===== config.mk =====
export PLATFORM = ihp-sg13g2
export DESIGN_NAME = keypad_scan
export DESIGN_NICKNAME = d
export VERILOG_FILES = /design/src/rtl/keypad_scan.sv
export SDC_FILE = /design/constraint.sdc
export NUM_CORES = 1
export LEC_CHECK = 0
export BUFFER_PORTS_ARGS = -buffer_cell sg13g2_buf_2
export CAP_MARGIN = 20
export CORE_MARGIN = 20
export CORE_UTILIZATION = 26
export CTS_CLUSTER_SIZE = 7
export DETAILED_ROUTE_END_ITERATION = 7
export PLACE_DENSITY = 0.4
export SKIP_LAST_GASP = 1
export SYNTH_ARGS = -nofsm -noshare
export SYNTH_HDL_FRONTEND = slang
export SYNTH_SLANG_ARGS = --single-unit

===== constraint.sdc =====
create_clock -name clk -period 2.1 [get_ports clk]
set_input_delay 0.21 -clock clk [delete_from_list [all_inputs] [get_ports clk]]
set_output_delay 0.21 -clock clk [all_outputs]
set_load 0.1 [all_outputs]

===== src/rtl/keypad_scan.sv =====
// 4x4 active-low matrix keypad scanner: one column driven at a time, rows
// synchronised and sampled once per column, press/release debounced over frames.
module keypad_scan #(
  parameter int unsigned SCAN_DIV        = 100000,
  parameter int unsigned DEBOUNCE_FRAMES = 3
) (
  input  logic       clk,
  input  logic       rst,
  input  logic [3:0] row_in,
  output logic [3:0] col_out,
  output logic [3:0] key_code,
  output logic       key_valid,
  output logic       key_held,
  output logic       multi_key
);
  localparam int unsigned   TW        = (SCAN_DIV > 1) ? $clog2(SCAN_DIV) : 1;
  localparam int unsigned   CW        = $clog2(DEBOUNCE_FRAMES + 1);
  localparam logic [TW-1:0] TICK_LAST = TW'(SCAN_DIV - 1);
  localparam logic [CW-1:0] CNT_MAX   = CW'(DEBOUNCE_FRAMES);

  typedef enum logic [1:0] {S_IDLE, S_DEBOUNCE, S_PRESSED, S_RELEASE} state_e;

  logic [3:0]    row_meta_q, row_sync_q;
  logic [TW-1:0] tick_q;
  logic [1:0]    col_q;
  logic [1:0]    acc_cnt_q;
  logic          acc_found_q;
  logic [3:0]    acc_code_q;
  state_e        state_q, state_d;
  logic [CW-1:0] cnt_q, cnt_d;
  logic [3:0]    cand_q, cand_d;
  logic [3:0]    key_code_q, key_code_d;
  logic          key_valid_q, key_valid_d;
  logic          key_held_q, key_held_d;
  logic          multi_q, multi_d;

  logic          tick, frame_end;
  logic [3:0]    pressed;
  logic [2:0]    col_keys, cnt_sum;
  logic [1:0]    frame_cnt;
  logic          frame_found;
  logic [3:0]    frame_code;
  logic [1:0]    row_idx;
  logic [CW-1:0] cnt_inc;
  logic          single_key, no_key;

  // Running frame result including the column being sampled on this tick.
  always_comb begin
    tick      = (tick_q == TICK_LAST);
    frame_end = tick && (col_q == 2'd3);
    pressed   = ~row_sync_q;
    col_keys  = 3'(pressed[0]) + 3'(pressed[1]) + 3'(pressed[2]) + 3'(pressed[3]);
    // Column 0 opens a new frame, so the stored totals are ignored there.
    cnt_sum   = (col_q == 2'd0) ? col_keys : ({1'b0, acc_cnt_q} + col_keys);
    frame_cnt = (cnt_sum >= 3'd2) ? 2'd2 : cnt_sum[1:0];

    row_idx = 2'd0;
    if (pressed[0])      row_idx = 2'd0;
    else if (pressed[1]) row_idx = 2'd1;
    else if (pressed[2]) row_idx = 2'd2;
    else if (pressed[3]) row_idx = 2'd3;

    frame_found = (col_q != 2'd0) && acc_found_q;
    frame_code  = acc_code_q;
    if (!frame_found && (pressed != 4'd0)) begin
      frame_found = 1'b1;
      frame_code  = {col_q, row_idx};
    end

    single_key = (frame_cnt == 2'd1);
    no_key     = (frame_cnt == 2'd0);
    cnt_inc    = (cnt_q >= CNT_MAX) ? cnt_q : cnt_q + 1'b1;
  end

  always_comb begin
    // NOTE: every output of this block gets a default before any branch, so
    // no path leaves a signal unassigned and no latch is inferred.
    state_d     = state_q;
    cnt_d       = cnt_q;
    cand_d      = cand_q;
    key_code_d  = key_code_q;
    key_held_d  = key_held_q;
    key_valid_d = 1'b0;
    multi_d     = multi_q;

    if (frame_end) begin
      multi_d = (frame_cnt == 2'd2);
      unique case (state_q)
        S_IDLE: begin
          if (single_key) begin
            cand_d = frame_code;
            if (DEBOUNCE_FRAMES == 1) begin
              state_d     = S_PRESSED;
              cnt_d       = '0;
              key_code_d  = frame_code;
              key_held_d  = 1'b1;
              key_valid_d = 1'b1;
            end else begin
              state_d = S_DEBOUNCE;
              cnt_d   = CW'(1);
            end
          end
        end
        S_DEBOUNCE: begin
          if (single_key && (frame_code == cand_q)) begin
            cnt_d = cnt_inc;
            if (cnt_inc == CNT_MAX) begin
              state_d     = S_PRESSED;
              cnt_d       = '0;
              key_code_d  = cand_q;
              key_held_d  = 1'b1;
              key_valid_d = 1'b1;
            end
          end else begin
            state_d = S_IDLE;
            cnt_d   = '0;
          end
        end
        S_PRESSED: begin
          if (no_key) begin
            if (DEBOUNCE_FRAMES == 1) begin
              state_d    = S_IDLE;
              cnt_d      = '0;
              key_held_d = 1'b0;
            end else begin
              state_d = S_RELEASE;
              cnt_d   = CW'(1);
            end
          end
        end
        S_RELEASE: begin
          if (no_key) begin
            cnt_d = cnt_inc;
            if (cnt_inc == CNT_MAX) begin
              state_d    = S_IDLE;
              cnt_d      = '0;
              key_held_d = 1'b0;
            end
          end else begin
            state_d = S_PRESSED;
            cnt_d   = '0;
          end
        end
        default: state_d = S_IDLE;
      endcase
    end
  end

  always_ff @(posedge clk) begin
    if (rst) begin
      row_meta_q  <= 4'hF;
      row_sync_q  <= 4'hF;
      tick_q      <= '0;
      col_q       <= 2'd0;
      acc_cnt_q   <= 2'd0;
      acc_found_q <= 1'b0;
      acc_code_q  <= 4'd0;
      state_q     <= S_IDLE;
      cnt_q       <= '0;
      cand_q      <= 4'd0;
      key_code_q  <= 4'd0;
      key_valid_q <= 1'b0;
      key_held_q  <= 1'b0;
      multi_q     <= 1'b0;
    end else begin
      // NOTE: non-blocking assignments let every register sample the
      // pre-edge value of the others, which the synchroniser chain relies on.
      row_meta_q  <= row_in;
      row_sync_q  <= row_meta_q;
      tick_q      <= tick ? '0 : tick_q + 1'b1;
      if (tick) begin
        col_q       <= col_q + 2'd1;
        acc_cnt_q   <= frame_cnt;
        acc_found_q <= frame_found;
        acc_code_q  <= frame_code;
      end
      state_q     <= state_d;
      cnt_q       <= cnt_d;
      cand_q      <= cand_d;
      key_code_q  <= key_code_d;
      key_valid_q <= key_valid_d;
      key_held_q  <= key_held_d;
      multi_q     <= multi_d;
    end
  end

  assign col_out   = ~(4'b0001 << col_q);
  assign key_code  = key_code_q;
  assign key_valid = key_valid_q;
  assign key_held  = key_held_q;
  assign multi_key = multi_q;

endmodule


==> results of run 1 <==
[state kept, by name (all words and copies together) (netlist names), 2 cells and up]
name,count
row_sync_q,4
row_meta_q,4
col_q,2
cnt_q,2
key_code,4
acc_cnt_q,2
tick_q,17
acc_code_q,4
cand_q,4
state_q,2
[layer usage]
metal   vias to the layer above  wire (um)
Metal3                        6       3309
Metal5                        -          0
Metal4                        0         23
Metal2                      751       3517
Metal1                     1004          -
[synthesized netlist by cell type (all sizes together) (2+ instances only)]
| library cell | count |
|---|---|
| nor3 | 5 |
| a21o | 2 |
| nand2b | 9 |
| and2 | 5 |
| mux2 | 12 |
| or2 | 10 |
| a21oi | 18 |
| and4 | 3 |
| xnor2 | 13 |
| nand3 | 5 |
| nor2 | 33 |
| nor4 | 6 |
| nor2b | 17 |
| dfrbpq | 49 |
| buf | 10 |
| nand4 | 6 |
| inv | 8 |
| nand2 | 21 |
| xor2 | 13 |
| o21ai | 6 |
[power by group]
part / switching, W / total (W) / internal, W
Sequential: 0.00000580 / 0.00126 / 0.00126
Clock: 0.000213 / 0.000382 / 0.000168
Combinational: 0.0000425 / 0.0000659 / 0.0000233
Total: 0.000262 / 0.00171 / 0.00145
[through the flow]
| step | cell area [um^2] | power, W | hold WS, ps | cells |
|---|---|---|---|---|
| after global placement | 5000 | 0.001345 | 269.7 | 324 |
| after global routing | 5169 | 0.001779 | 106.0 | 340 |
| after floorplan | 4864 | 0.001328 | 266.5 | 306 |
| final | 5169 | 0.001709 | 136.9 | 340 |
| after CTS | 5169 | 0.001730 | 121.7 | 340 |
| after detailed placement | 5000 | 0.001344 | 270.5 | 324 |
[worst max path at each step]
stage / start / endpoint / slack [ps] / cells past startpoint
6_report: col_q[1] / key_code[2] / 390 / 7
5_1_grt: col_q[1] / key_code[2] / 210 / 7
4_1_cts: col_q[1] / key_code[2] / 370 / 7
3_5_place_dp: col_q[1] / key_code[2] / 390 / 7
3_3_place_gp: col_q[1] / key_code[1] / 420 / 7
2_1_floorplan: col_q[1] / cand_q[0] / 210 / 5
[cell type report]
type                            instances  area share [%]
Tie cell                               49           6.880
Clock buffer                            9           2.527
Multi-Input combinational cell        190           38.08
Clock inverter                          7          0.7371
Inverter                                8          0.8424
Timing Repair Buffer                   28           4.493
Sequential cell                        49           46.44
[critical path, cell delays in order (launching register included)]
cell and delay [ps]:
dfrbpq_1 250, o21ai_1 200, nand2_2 130, mux2_2 180, xor2_1 110, nor4_2 250, and4_1 300, mux2_1 180
[cells by family (layout without fill, tap and decap cells)]
| family | after synthesis | after routing | share of synthesized area, % |
|---|---|---|---|
| DFF | 49 | 49 | 53.15 |
| buffers and inverters | 18 | 52 | 3.094 |
| other | 1 | 49 | 0.1607 |
| xor gates and xnor gates | 26 | 26 | 8.357 |
| AOI/OAI and AO/OA | 28 | 28 | 5.945 |
| muxes | 12 | 12 | 4.982 |
| and+or+nand+nor | 124 | 124 | 24.31 |
==> reports/qor.csv, run 1 <==
stage;metric;value;unit
route;DRT antenna net count;0;
floorplan;Core ar.;0.01690;mm^2
global_routing;GRT Metal3 Usage;5.937;%
logic_synthesis;Synth Register Bits;49;
floorplan;TAP cells;0;
place;number of port buffers;16;
cells_and_area;post-layout util;30.58;%
hold_path;Hold Crit Class;in -> reg;
sta;Worst-Margin Slew;292.8;ps
global_routing;All-Layer GR Usage;3.555;%
clock_network;post-CTS setup repair buffer count;0;
logic_synthesis;Synth Cell Area;0.004516;mm^2
cells_and_area;share of cells above drive strength 1;9.412;%
sta;RSZ-0062 raised after global routing;no;
clock_network;clk sinks;49;
critical_path;Setup crit end kind;flip-flop;
clock_network;Reg clk slew, reported paths;50;ps
logic_synthesis;synth warn;1;
cells_and_area;nets@finish;341;
place;routability cong.;0.4773;
cells_and_area;most frequent cells in the layout;dfrbpq_1, tiehi, nor2_1, nand2_1, a21oi_1;
global_routing;first-pass GRT wire length;11.44;mm
clock_network;H-tree depth;3;
floorplan;chip height;171.8;um
logic_synthesis;predominant post-synthesis flop cell;dfrbpq_1;
critical_path;worst-case reg-to-reg path depth;7;
pwr;P per Cell Area;330.6;mW/mm^2
clock_network;insertion delay to the later sink of the worst-skew pair;240;ps
critical_path;worst reg2reg path endpoint;key_code[2];
sta;Final WS setup;386.0;ps
hold_path;WHS Endpoint;row_meta_q[0];
global_routing;grt Metal2 use;8.569;%
floorplan;Initial Util;26.72;%
logic_synthesis;Synth cell types;33;
route;DR vias/cell;5.179;
sta;final hold vios;0;
floorplan;Die Wd;171.8;um
clock_network;cts hold-fix bufs;0;
floorplan;row cnt;34;
cells_and_area;sequential cell area;0.002400;mm^2
place;Final HPWL DP;5.247;mm
sta;max-fanout violation count;0;
logic_synthesis;share of the synthesized area in the top cell type;53.15;%
sta;clock skew;4.511;ps
sta;fin crit period;1714;ps
global_routing;initial antenna violation count;0;
global_routing;Overflow after GRT;0;
hold_path;Hold Path Depth;2;
clock_network;root buffer cell;buf_4;
clock_network;buffer depth of the longest clock path;2;
sta;fmax;583.4;MHz
global_routing;Metal4 usage;0;%
route;DR DRC count;0;
logic_synthesis;Synth area leader;dfrbpq_1;
floorplan;Top-Level Pins;17;
pwr;Lkg Pwr;739.6;nW
global_routing;GRT busiest layer;Metal2;
clock_network;CTS resizes;0;
cells_and_area;fillers;1170;
critical_path;crit path kind;reg -> reg;
critical_path;Req. time, crit path;2220;ps
sta;setup violators final;0;
clock_network;CTS tree;done;
hold_path;Worst Min Path Start;row_in[0];
route;1st-iter DRT viols;82;
critical_path;worst-path fanout max;8;
critical_path;CP Launch Type;flip-flop;
critical_path;Data arrival, critical path;1840;ps
cells_and_area;Multi-input gate area;0.001969;mm^2
floorplan;DIE AREA;0.02951;mm^2
logic_synthesis;synthesized area per cell;17.50;um^2
logic_synthesis;post-synthesis cell count;258;
sta;Slew headroom;88.32;%
critical_path;R2R Setup Slk;390;ps
route;First-pass DRT Iterations;4;
route;drt total wl;6.850;mm
route;via count;1761;
sta;fin crit share;81.62;%
logic_synthesis;Seq/Total Area, Yosys;53.15;%
clock_network;CTS Buf Count;9;
outcome;status;finished clean;
cells_and_area;ANT cells;0;
pwr;Max IR drop VDD;2.041;mV
logic_synthesis;Synth area leaders;dfrbpq_1, nor2_1, xnor2_1;
global_routing;vias in the first global route;1944;
global_routing;pin count of the biggest net entering global routing;9;
sta;setup TNS;0;ps
job;Max-Cap Viols;0;
place;dpl ws;385.3;ps
sta;max-slew violation count;0;
cells_and_area;synth-to-layout area growth;14.46;%
critical_path;Worst R2R Start;col_q[1];
route;drt wl/cell;20.15;um
Power figures use the tool's default switching activity.
==> inputs of run 2 (changes only) <==
==> constraint.sdc (replaced) <==
create_clock -name clk -period 1.66 [get_ports clk]
set_input_delay 0.166 -clock clk [delete_from_list [all_inputs] [get_ports clk]]
set_output_delay 0.166 -clock clk [all_outputs]
set_load 0.1 [all_outputs]
==> run 2 against run 1 <==
  * Routed wire length rose by 0.55%
  * Global-route usage about the same
  * Worst setup slack got worse by 270 ps
  * Combinational power grew 32%
  * Non-clock buffer count grew 8
  * Register-to-register slack lost 270 ps
  * Fmax up 11%
  * Highest routed layer unchanged
==> reports/qor.csv, run 2 (synthesized netlist as in run 1, its figures left out) <==
stage;metric;value;unit
pwr;Max IR drop VDD;1.887;mV
sta;fmax;645.6;MHz
clock_network;insertion delay to the later sink of the worst-skew pair;230;ps
hold_path;WHS Endpoint;tick_q[6];
route;DR DRC count;0;
critical_path;Data arrival, critical path;1670;ps
critical_path;Worst R2R Start;row_sync_q[1];
critical_path;Setup crit end kind;flip-flop;
cells_and_area;max reg flops;17;
pwr;clock power share;22.3;%
cells_and_area;largest register by flop count;tick_q;
sta;final hold vios;0;
cells_and_area;Design Area, Final;0.005271;mm^2
pwr;Logic pwr share;4.0;%
global_routing;pin count of the biggest net entering global routing;9;
place;routability cong.;0.4748;
clock_network;Reg clk slew, reported paths;50;ps
hold_path;Hold Crit Class;in -> reg;
route;1st-iter DRT viols;66;
pwr;Flop pwr share;73.7;%
sta;clock skew;4.829;ps
sta;Worst-Margin Slew;303.3;ps
route;DRT antenna net count;0;
route;DR vias/cell;5.221;
critical_path;CP Launch Type;flip-flop;
job;Max-Cap Viols;0;
route;drt wl/cell;19.79;um
critical_path;R2R Setup Slk;110;ps
floorplan;DIE AREA;0.02951;mm^2
place;placed inst area;0.005068;mm^2
clock_network;CTS Buf Count;9;
clock_network;CTS tree;done;
floorplan;row cnt;34;
global_routing;GRT Metal3 Usage;5.829;%
sta;fin crit period;1549;ps
sta;max-slew violation count;0;
place;number of port buffers;16;
sta;fin crit share;93.31;%
clock_network;cts hold-fix bufs;0;
cells_and_area;commonest non-fill, non-tap cell in the layout;tiehi;
global_routing;vias in the first global route;1936;
cells_and_area;post-layout util;31.18;%
pwr;P per Cell Area;411.0;mW/mm^2
pwr;Int Power;0.001834;W
clock_network;H-tree depth;3;
floorplan;Top-Level Pins;17;
clock_network;clk sinks;49;
global_routing;first-pass GRT wire length;11.40;mm
global_routing;grt Metal2 use;8.507;%
sta;setup violators final;0;
floorplan;Core ar.;0.01690;mm^2
hold_path;Hold Path Depth;2;
global_routing;initial antenna violation count;0;
cells_and_area;synth-to-layout area growth;16.71;%
critical_path;worst-path fanout max;5;
sta;max-fanout violation count;0;
critical_path;Req. time, crit path;1780;ps
critical_path;worst reg2reg path endpoint;key_code[2];
route;via count;1817;
global_routing;All-Layer GR Usage;3.511;%
global_routing;GRT busiest layer;Metal2;
critical_path;worst-case reg-to-reg path depth;7;
cells_and_area;most frequent cells in the layout;tiehi, dfrbpq_1, nor2_1, buf_2, nand2_1;
critical_path;crit path kind;reg -> reg;
route;drt total wl;6.888;mm
cells_and_area;nets@finish;349;
clock_network;buffer depth of the longest clock path;2;
pwr;Switch Pwr;0.0003317;W
floorplan;chip height;171.8;um
outcome;status;finished clean;
sta;setup TNS;0;ps
hold_path;Worst Min Path Start;rst;
route;First-pass DRT Iterations;4;
floorplan;TAP cells;0;
global_routing;Overflow after GRT;0;
cells_and_area;ANT cells;0;
place;Final HPWL DP;5.312;mm
sta;RSZ-0062 raised after global routing;yes;
pwr;Sw Share;15.31;%
global_routing;Metal4 usage;0;%
cells_and_area;share of cells above drive strength 1;12.64;%
floorplan;Initial Util;26.72;%
sta;Slew headroom;87.91;%
clock_network;root buffer cell;buf_4;
pwr;Lkg Pwr;732.2;nW
floorplan;Die Wd;171.8;um
==> run 2: cell types whose count changed in the layout (fill, tap and decap cells not counted), moves of 2 or more <==
cell,change
dfrbpq_2,+2
dfrbpq_1,-2
buf_2,+4
buf_1,+4
==> run 2: power groups by stage <==
stage	Clock, W	Sequential, W	Combinational [W]
2_1_floorplan	0	0.00162	0.0000639
6_report	0.000483	0.00160	0.0000867
4_1_cts	0.000513	0.00159	0.0000863
3_5_place_dp	0	0.00162	0.0000860
3_3_place_gp	0	0.00162	0.0000863
5_1_grt	0.000561	0.00159	0.000100
==> run 2: layer usage <==
metal	part of all wire (%)	wire length, um
Metal2	53	3656
Metal3	46	3191
Metal4	0.57	39
Metal5	0	0
==> run 2: worst max path at each step <==
| stage | start | slack (ps) | end |
|---|---|---|---|
| global placement | row_sync_q[0] | 90 | key_code[1] |
| finish | row_sync_q[1] | 110 | key_code[2] |
| detailed placement | row_sync_q[0] | 80 | key_code[2] |
| CTS | row_sync_q[0] | 60 | key_code[2] |
| global route | col_q[0] | -3 | key_code[2] |
| floorplan | col_q[1] | 70 | key_code[0] |
==> run 2: area by class of cell <==
| cell class | instances | area, um^2 |
|---|---|---|
| clock inverters | 7 | 38.10 |
| fillers | 1173 | 11630 |
| clock buffers | 9 | 130.6 |
| repair buffers | 36 | 297.6 |
| multi-input cells | 190 | 2001 |
| flip-flops and latches | 49 | 2404 |
| tie cells | 49 | 355.6 |
| inverters | 8 | 43.55 |
==> run 2: metrics by stage <==
step           hold WS, ps  power [W]  worst slack, ps  instances
2_1_floorplan        266.5   0.001680            73.86        306
3_3_place_gp         271.2   0.001704            92.28        331
3_5_place_dp         269.5   0.001704            77.28        331
4_1_cts              77.24   0.002194            63.89        347
5_1_grt              60.67   0.002256           -3.474        348
6_report             91.15   0.002166            111.1        348
==> run 2: repair_timing <==
item | in CTS | in global routing
setup buffers | 0 | 1
endpoints found under the setup margin | 0 | 10
resized for setup | 0 | 8
==> run 2: critical path, stage by stage, from the launching register on <==
cell and delay [ps]:
dfrbpq_1 230, nand4_1 180, nand2_2 100, mux2_2 200, xor2_1 110, nor4_2 180
and4_2 260, mux2_1 170
==> inputs of run 3 (changes only) <==
--- a/config.mk
+++ b/config.mk
@@ -11,6 +11,7 @@
 export CORE_UTILIZATION = 26
 export CTS_CLUSTER_SIZE = 7
 export DETAILED_ROUTE_END_ITERATION = 7
+export GPL_TIMING_DRIVEN = 0
 export PLACE_DENSITY = 0.4
 export SKIP_LAST_GASP = 1
 export SYNTH_ARGS = -nofsm -noshare
==> run 3 against run 2 <==
  * Die area is the same
  * Routed wire length grew 11%
  * Clock skew grew 3.7 ps
  * Non-clock buffer count grew 8
  * Worst setup slack lost 62 ps
  * Register-to-register slack lost 60 ps
  * Critical path type unchanged
  * Largest cell class unchanged
==> reports/qor.csv, run 3 (synthesized netlist as in run 1, its figures left out) <==
stage;metric;value;unit
clock_network;CTS Buf Count;9;
critical_path;WP buf/inv;2;
floorplan;Die Wd;171.8;um
sta;setup TNS;0;ps
critical_path;crit path kind;reg -> reg;
sta;setup violators final;0;
critical_path;crit path max-delay cell type;dfrbpq_2;
critical_path;crit-path cells;buf_16 > o21ai_1 > a21oi_1 > a21oi_1 > xor2_1 > nor4_2 > and4_1 > buf_8 > mux2_1;
sta;max-fanout violation count;0;
sta;clock skew;8.578;ps
sta;Worst-Margin Slew;323.2;ps
pwr;P per Cell Area;405.1;mW/mm^2
critical_path;Worst R2R Start;col_q[0];
outcome;status;finished clean;
pwr;Max IR drop VDD;6.682;mV
place;routability cong.;0.4691;
sta;max-slew violation count;0;
cells_and_area;largest register by flop count;tick_q;
sta;Slew headroom;87.11;%
critical_path;Req. time, crit path;1780;ps
sta;fin crit period;1611;ps
global_routing;first-pass GRT wire length;12.27;mm
critical_path;worst reg2reg path endpoint;key_code[3];
cells_and_area;nets@finish;357;
cells_and_area;max reg flops;17;
cells_and_area;share of cells above drive strength 1;12.36;%
floorplan;chip height;171.8;um
cells_and_area;synth-to-layout area growth;19.00;%
place;Final HPWL DP;5.600;mm
job;Max-Cap Viols;0;
global_routing;All-Layer GR Usage;3.828;%
sta;RSZ-0062 raised after global routing;yes;
sta;hold slack;96.31;ps
critical_path;worst-case reg-to-reg path depth;9;
critical_path;Data arrival, critical path;1730;ps
clock_network;clk sinks;49;
critical_path;slowest stage delay, CP;210;ps
sta;final hold vios;0;
sta;fin crit share;97.03;%
route;DRT antenna net count;0;
cells_and_area;fillers;1164;
place;number of port buffers;15;
critical_path;R2R Setup Slk;50;ps
floorplan;Top-Level Pins;17;
route;drt wl/cell;21.49;um
floorplan;DIE AREA;0.02951;mm^2
route;First-pass DRT Iterations;4;
clock_network;buffer depth of the longest clock path;2;
critical_path;worst-path fanout max;5;
critical_path;Worst Setup EP;key_code[3];
critical_path;CP Launch Type;flip-flop;
hold_path;Hold Crit Class;in -> reg;
clock_network;Reg clk slew, reported paths;50;ps
critical_path;Critical Path Stages;9;
critical_path;Setup crit end kind;flip-flop;
sta;fmax;620.9;MHz
floorplan;TAP cells;0;
global_routing;initial antenna violation count;0;
route;drt total wl;7.652;mm
critical_path;Critical Path Most Common Cell;a21oi_1;
cells_and_area;commonest non-fill, non-tap cell in the layout;tiehi;
floorplan;row cnt;34;
clock_network;insertion delay to the later sink of the worst-skew pair;230;ps
critical_path;CP delay by family, top;compound AO/OA/AOI/OAI gates;
route;DR vias/cell;5.225;
floorplan;Initial Util;26.72;%
clock_network;root buffer cell;buf_4;
route;via count;1860;
pwr;Lkg Pwr;729.7;nW
critical_path;Worst Setup SP;col_q[0];
clock_network;CTS tree;done;
cells_and_area;most frequent cells in the layout;tiehi, dfrbpq_1, nor2_1, buf_1, buf_2;
clock_network;H-tree depth;3;
route;DR DRC count;0;
pwr;PnR Total Power;0.002177;W
route;1st-iter DRT viols;58;
cells_and_area;ANT cells;0;
floorplan;Core ar.;0.01690;mm^2
global_routing;pin count of the biggest net entering global routing;9;
global_routing;vias in the first global route;1929;
cells_and_area;post-layout util;31.79;%
global_routing;Overflow after GRT;0;
-- run 3: where the power goes --
part | internal, W | switching [W]
registers | 0.00159 | 0.00000772
clock network | 0.000213 | 0.000278
logic | 0.0000327 | 0.0000571
total | 0.00183 | 0.000343
-- run 3: how the worst min path moves through the flow --
stage,start,to,slack (ps),depth (start not counted)
4_1_cts,row_in[1],row_meta_q[1],70,2
5_1_grt,row_in[1],row_meta_q[1],60,2
2_1_floorplan,row_meta_q[0],row_sync_q[0],270,1
3_3_place_gp,row_meta_q[3],row_sync_q[3],270,1
3_5_place_dp,row_meta_q[2],row_sync_q[2],270,1
6_report,row_in[1],row_meta_q[1],100,2
-- run 3: final cells by class --
cell class / instances / area (um^2) / share of cell area (%)
inverters: 8 / 43.55 / 0.8103
repair buffers: 35 / 328.4 / 6.111
clock buffers: 9 / 130.6 / 2.431
multi-input cells: 190 / 1992 / 37.07
clock inverters: 7 / 38.10 / 0.7090
flip-flops and latches: 49 / 2404 / 44.73
plain buffers: 9 / 81.65 / 1.519
tie cells: 49 / 355.6 / 6.617
-- run 3: through the flow --
step	area [um^2]	instances	setup WS (ps)
6_report	5374	356	49.36
5_1_grt	5374	356	-53.69
3_5_place_dp	5066	328	-298.4
2_1_floorplan	4879	306	73.86
4_1_cts	5296	347	-6.383
3_3_place_gp	5015	321	-142.5
-- run 3: timing repair --
action / CTS / global route
hold buffers: 0 / 0
setup buffers: 4 / 9
gates resized for setup: 7 / 4
pin swaps: 4 / 6
endpoints found under the setup margin: 21 / 21
endpoints found under the hold margin: 0 / 0
-- run 3: per-layer routing --
| metal | global-route usage, % | up-vias | routed length [um] |
|---|---|---|---|
| Metal5 | 0 | - | 0 |
| Metal4 | 0 | 0 | 233 |
| Metal3 | 6.502 | 24 | 3589 |
| Metal2 | 9.085 | 794 | 3828 |
| Metal1 | - | 1042 | - |
